**src/rtl/fetch_pkg.sv**
```systemverilog
// Shared types and constants for the instruction fetch stage.
// Imported by the fetch queue and the fetch unit top.
package fetch_pkg;

  localparam logic [31:0] RESET_PC_DEF = 32'h0000_0000;
  localparam logic [31:0] WORD_BYTES   = 32'd4;
  localparam int unsigned QDEPTH       = 2;

  typedef enum logic [1:0] {
    IDLE,
    REQ,
    WAIT,
    DROP
  } fetch_state_t;

  typedef struct packed {
    logic [31:0] inst;
    logic [31:0] pc;
  } fq_entry_t;

  function automatic logic [31:0] word_align(input logic [31:0] a);
    return a & ~32'h3;
  endfunction

endpackage

```
**src/rtl/fetch_queue.sv**
```systemverilog
// Two-entry prefetch FIFO of {inst, pc}; entry 0 is always the head.
// Flush dominates push and pop.
module fetch_queue
  import fetch_pkg::*;
(
  input  logic        clk,
  input  logic        rst,
  input  logic        push,
  input  logic [31:0] push_inst,
  input  logic [31:0] push_pc,
  input  logic        pop,
  input  logic        flush,
  output logic [31:0] head_inst,
  output logic [31:0] head_pc,
  output logic [1:0]  count
);

  fq_entry_t ent0, ent1, din;
  logic [1:0] cnt;
  logic do_pop, do_push;

  assign din       = '{inst: push_inst, pc: push_pc};
  assign do_pop    = pop && (cnt != 2'd0);
  assign do_push   = push && ((cnt != 2'd2) || do_pop);
  assign head_inst = ent0.inst;
  assign head_pc   = ent0.pc;
  assign count     = cnt;

  always_ff @(posedge clk or negedge rst) begin
    if (!rst) begin
      ent0 <= '0;
      ent1 <= '0;
      cnt  <= '0;
    end else if (flush) begin
      cnt <= '0;
    end else begin
      case ({do_push, do_pop})
        2'b10: begin
          if (cnt == 2'd0) ent0 <= din;
          else ent1 <= din;
          cnt <= cnt + 2'd1;
        end
        2'b01: begin
          ent0 <= ent1;
          cnt  <= cnt - 2'd1;
        end
        2'b11: begin
          // new entry lands behind whatever becomes the head
          if (cnt == 2'd1) begin
            ent0 <= din;
          end else begin
            ent0 <= ent1;
            ent1 <= din;
          end
        end
        default: ;
      endcase
    end
  end

endmodule

```
**src/rtl/instr_fetch_unit.sv**
```systemverilog
// Fetch stage: one outstanding imem read, 2-entry prefetch queue,
// redirect flushes the queue and drops any stale response.
module instr_fetch_unit
  import fetch_pkg::*;
#(
  parameter logic [31:0] RESET_PC = RESET_PC_DEF
) (
  input  logic        clk,
  input  logic        rst,
  input  logic        redirect_valid,
  input  logic [31:0] redirect_pc,
  output logic        imem_req,
  output logic [31:0] imem_addr,
  input  logic        imem_ack,
  input  logic        imem_rvalid,
  input  logic [31:0] imem_rdata,
  output logic        inst_valid,
  output logic [31:0] inst,
  output logic [31:0] inst_pc,
  output logic [31:0] inst_pc4,
  input  logic        inst_ready
);

  localparam logic [1:0] QMAX = 2'(QDEPTH);

  fetch_state_t state, state_nxt;
  logic [31:0] fetch_pc, fetch_pc_nxt;
  logic [31:0] req_addr, req_addr_nxt;
  logic [31:0] target, head_pc;
  logic        stale, stale_nxt;
  logic        push, pop, issue_ok;
  logic [1:0]  cnt, cnt_after;

  assign target     = word_align(redirect_pc);
  assign inst_valid = (cnt != 2'd0);
  assign pop        = inst_valid & inst_ready;
  assign push       = (state == WAIT) & imem_rvalid & ~redirect_valid;
  assign cnt_after  = redirect_valid ? 2'd0
                    : cnt + {1'b0, push} - {1'b0, pop};
  assign issue_ok   = (cnt_after < QMAX);

  assign imem_req  = (state == REQ);
  assign imem_addr = req_addr;
  assign inst_pc   = head_pc;
  assign inst_pc4  = inst_valid ? head_pc + WORD_BYTES : '0;

  fetch_queue u_queue (
    .clk       (clk),
    .rst       (rst),
    .push      (push),
    .push_inst (imem_rdata),
    .push_pc   (req_addr),
    .pop       (pop),
    .flush     (redirect_valid),
    .head_inst (inst),
    .head_pc   (head_pc),
    .count     (cnt)
  );

  always_ff @(posedge clk or negedge rst) begin
    if (!rst) begin
      state    <= IDLE;
      fetch_pc <= RESET_PC;
      req_addr <= RESET_PC;
      stale    <= 1'b0;
    end else begin
      state    <= state_nxt;
      fetch_pc <= fetch_pc_nxt;
      req_addr <= req_addr_nxt;
      stale    <= stale_nxt;
    end
  end

  always_comb begin
    state_nxt    = state;
    fetch_pc_nxt = fetch_pc;
    req_addr_nxt = req_addr;
    stale_nxt    = stale;
    unique case (state)
      IDLE: begin
        if (redirect_valid) begin
          fetch_pc_nxt = target;
        end else if (issue_ok) begin
          state_nxt    = REQ;
          req_addr_nxt = fetch_pc;
        end
      end
      REQ: begin
        if (imem_ack) begin
          stale_nxt = 1'b0;
          if (redirect_valid || stale) begin
            state_nxt = DROP;
            if (redirect_valid) fetch_pc_nxt = target;
          end else begin
            state_nxt    = WAIT;
            fetch_pc_nxt = fetch_pc + WORD_BYTES;
          end
        end else if (redirect_valid) begin
          // address must stay put until the memory accepts it
          stale_nxt    = 1'b1;
          fetch_pc_nxt = target;
        end
      end
      WAIT: begin
        if (redirect_valid) begin
          fetch_pc_nxt = target;
          state_nxt    = imem_rvalid ? IDLE : DROP;
        end else if (imem_rvalid) begin
          if (issue_ok) begin
            state_nxt    = REQ;
            req_addr_nxt = fetch_pc;
          end else begin
            state_nxt = IDLE;
          end
        end
      end
      DROP: begin
        if (redirect_valid) fetch_pc_nxt = target;
        if (imem_rvalid) state_nxt = IDLE;
      end
      default: state_nxt = IDLE;
    endcase
  end

endmodule

```
**config.mk**
```make
export PLATFORM = ihp-sg13g2
export DESIGN_NAME = instr_fetch_unit
export DESIGN_NICKNAME = d
export VERILOG_FILES = /design/src/rtl/fetch_pkg.sv /design/src/rtl/fetch_queue.sv /design/src/rtl/instr_fetch_unit.sv
export SDC_FILE = /design/constraint.sdc
export NUM_CORES = 1
export LEC_CHECK = 0
export BUFFER_PORTS_ARGS = -buffer_cell sg13g2_buf_2
export CELL_PAD_IN_SITES_DETAIL_PLACEMENT = 1
export CELL_PAD_IN_SITES_GLOBAL_PLACEMENT = 2
export CORE_AREA = 20 20 244 247
export DETAILED_ROUTE_END_ITERATION = 8
export DIE_AREA = 0 0 264 267
export GPL_TIMING_DRIVEN = 0
export PLACE_DENSITY_LB_ADDON = 0.25
export SLEW_MARGIN = 20
export SYNTH_ARGS = -nofsm -noshare
export SYNTH_HDL_FRONTEND = slang
export SYNTH_HIERARCHICAL = 1
export SYNTH_SLANG_ARGS = --single-unit
```
**constraint.sdc**
```tcl
create_clock -name clk -period 1.53 [get_ports clk]
set_input_delay 0.153 -clock clk [delete_from_list [all_inputs] [get_ports clk]]
set_output_delay 0.153 -clock clk [all_outputs]
set_load 0.05 [all_outputs]
```
==> run metrics <==
Total GRT Usage=0.0783; first-pass GRT wire length=61.9 mm; critical-path cell list=buf_16 > and4_1 > and4_1 > buf_8 > nand4_1 > buf_2 > nor3_2 > mux2_2 > buf_8; Buffers & Inverters on Critical Path=4; Die Ht=267 µm; DRC violations left=0; Crit path largest cell delay=0.21 ns; critical path's top delay family=simple AND/OR/NAND/NOR gates; Hold Crit Class=primary input to flop; WS Path Type=flop to output pin; Core Region=49,900 µm²; Metal4 wire length=266 µm; crit-path max FO=6; Max Root-Sink Buffers=3; PD cells=810 nW/µm²; post-synthesis sequential area ratio=0.541; final wirelength=42.6 mm; full die area=70,500 µm²; Worst setup EP type=output pin; Metal3 routed WL=19.2 mm; initial antenna violation count=0; DRT Metal2 WL=23.1 mm; largest area contributor in the netlist=dfrbpq_1; nets@finish=1,294; Iteration-0 DRC Markers=291; Leakage=1720 nW; Distinct cells, synth=36; switching power summed over all nets=5.69 mW; latest clock arrival within the worst-skew pair=0.38 ns; Final Core Density=0.492; Switching Share=0.286; Ys Warns=4; max-fanout violation count=2; Startpoint Class=flop; Mapped Area=17,800 µm²; max-cap violation count=0; clock skew=0.00885 ns; most common cell in the netlist=mux2_1; root buffer cell=buf_8; dpl cells=1,055; Pre-antenna DRT Iters=4; Max Freq=538 MHz; number of global-route vias before repair=7,977; proportion of layout cells with a drive suffix above 1=0.336; Worst-path clk slew=0.03 ns; HPWL Detailed=32.0 mm; Starting Density=0.357; count of final hold-check violations=0; Filler cells=3,058; CTS Sinks=197; Synth Register Bits=197; Synth Net Count=855; worst endpoint required time=1.38 ns; setup TNS=-5.22 ns; gp weighted congestion=0.506; Worst path slowest cell=dfrbpq_2; final setup fails=23; Synth top cells by count=mux2_1, dfrbpq_1, nand2_1; relative slew slack=0.875; RSZ-0062 raised after global routing=true; Overflow after GRT=0; vias after detailed routing=7,202; period utilization=1.22; Synth area leaders=dfrbpq_1, mux2_1, xnor2_1, buf_16, xor2_1; syn_area_per_cell=22.7 µm²; outcome=finished with violations; WL/cell=34.7 µm; Final ANT Viol Nets=0; register share of total power=0.486; internal power=14.2 mW; # diodes=0; Synth-to-Final Area Change=37.6%; Tapcells=0; CP arrival=1.71 ns; Post-Synthesis Cells=785; Pins Over Slew Limit=0; Clock power frac=0.238; row cnt=59; largest net degree at the start of global routing=17; Port Buffers=197; failing checks=fanout limit, setup timing; Die Wd=264 µm; Comb pwr share=0.276; worst slew pin tran=0.313 ns; Synth Flop Type=dfrbpq_1; Boundary Pins=200; CTS tree=done; top-area cell type share of the netlist area=0.541; vias per cell=5.87; htree depth=5; Layout Cells excl Fill=1,227; final worst setup slack=-0.329 ns; Worst VDD drop=0.0121 V; total CTS buffers=49; fin crit period=1.86 ns
## per-stage QoR
step                      hold WS (ns)  worst slack (ns)  total power [mW]  cell area (µm²)
after floorplan                  0.209           -0.0123              12.9            17900
after global placement           0.266             -1.38              14.7            19700
after detailed placement         0.270             -1.36              14.8            20200
after CTS                        0.162            -0.404              19.9            24100
after global routing             0.185            -0.436              20.6            24500
final                            0.208            -0.329              19.9            24500
## worst register-to-register path, stage delays in order, from the launching register on
cell      delay, ns
dfrbpq_2       0.19
buf_2          0.08
buf_8          0.07
nand3b_1       0.13
nor4_2         0.20
nor3_2         0.09
nor3_2         0.10
buf_8          0.11
buf_8          0.07
buf_8          0.07
buf_16         0.07
mux2_1         0.15
## cells in the final DEF, fill, tap and decap left out, types with 6 or more instances in the layout
cell type and instances:
nor2_1 18, buf_2 196, and4_1 6, buf_16 30
nand4_1 20, dfrbpq_2 20, dfrbpq_1 177, xnor2_1 29
and2_1 11, buf_1 83, nand3_1 13, o21ai_1 36
dlygate4sd3_1 65, xor2_1 24, mux2_1 224, inv_1 21
nor3_1 13, nor2_2 22, buf_4 13, buf_8 105
nand2_1 41
## power by group through the flow
stage | logic [mW] | registers (mW) | clock network [mW]
floorplan | 1.63 | 11.3 | 0
CTS | 5.35 | 9.67 | 4.83
global placement | 4.91 | 9.78 | 0
global route | 5.79 | 9.83 | 5.03
detailed placement | 5.01 | 9.76 | 0
finish | 5.48 | 9.65 | 4.74
## final cells by class
cell class | instances | area, µm² | share of cell area
Buffer | 50 | 1030 | 0.0419
Clock buffer | 49 | 1500 | 0.0613
Clock inverter | 5 | 27.2 | 0.00111
Inverter | 17 | 98.0 | 0.00399
Multi-Input combinational cell | 516 | 7250 | 0.296
Sequential cell | 197 | 9690 | 0.395
Timing Repair Buffer | 393 | 4940 | 0.201
## path summary, 6_finish.rpt
| path | cells past startpoint | startpoint | slack, ns | end |
|---|---|---|---|---|
| max in group asynchronous | 6 | rst | 0.30 | fetch_pc[13]$_DFF_PN0_ |
| min in group asynchronous | 3 | rst | 0.42 | u_queue/ent1[32]$_DFFE_PN0P_ |
| min reg2reg | 1 | fetch_pc[0]$_DFFE_PN0P_ | 0.27 | fetch_pc[0]$_DFFE_PN0P_ |
| max | 9 | u_queue/head_pc[10]$_DFFE_PN0P_ | -0.33 | inst_pc4[30] |
| max reg2reg | 11 | u_queue/count[0]$_DFFE_PN0P_ | 0.08 | imem_addr[0]$_DFFE_PN0P_ |
| min | 5 | redirect_valid | 0.21 | stale$_DFFE_PN0P_ |
## repair_timing
item | CTS | global route
pin swaps | 21 | 30
endpoints found under the hold margin | 66 | 0
endpoints found under the setup margin | 204 | 164
setup buffers | 36 | 24
hold buffers | 65 | 0
resized for setup | 163 | 60
## sequential cells by signal, indices dropped and copies added, names as in the netlist
register	flops
state	2
stale	1
fetch_pc	32
u_queue/count	2
imem_addr	32
u_queue/head_inst	32
u_queue/ent1	64
u_queue/head_pc	32
## metal layers
metal / part of all wire / global-route usage / vias up
Metal1: - / - / 3800
Metal2: 0.54 / 0.192 / 3361
Metal4: 0.0063 / 0.000908 / 0
Metal5: 0 / 0 / -
Metal3: 0.45 / 0.126 / 41
## logic make-up after synthesis
logic type,synth area share
XOR/XNOR,0.0432
flip-flops,0.541
multiplexers,0.233
AO/OA/AOI/OAI,0.0258
buffers and inverters,0.0608
AND/OR/NAND/NOR,0.0955
(Power assumes the default switching activity.)
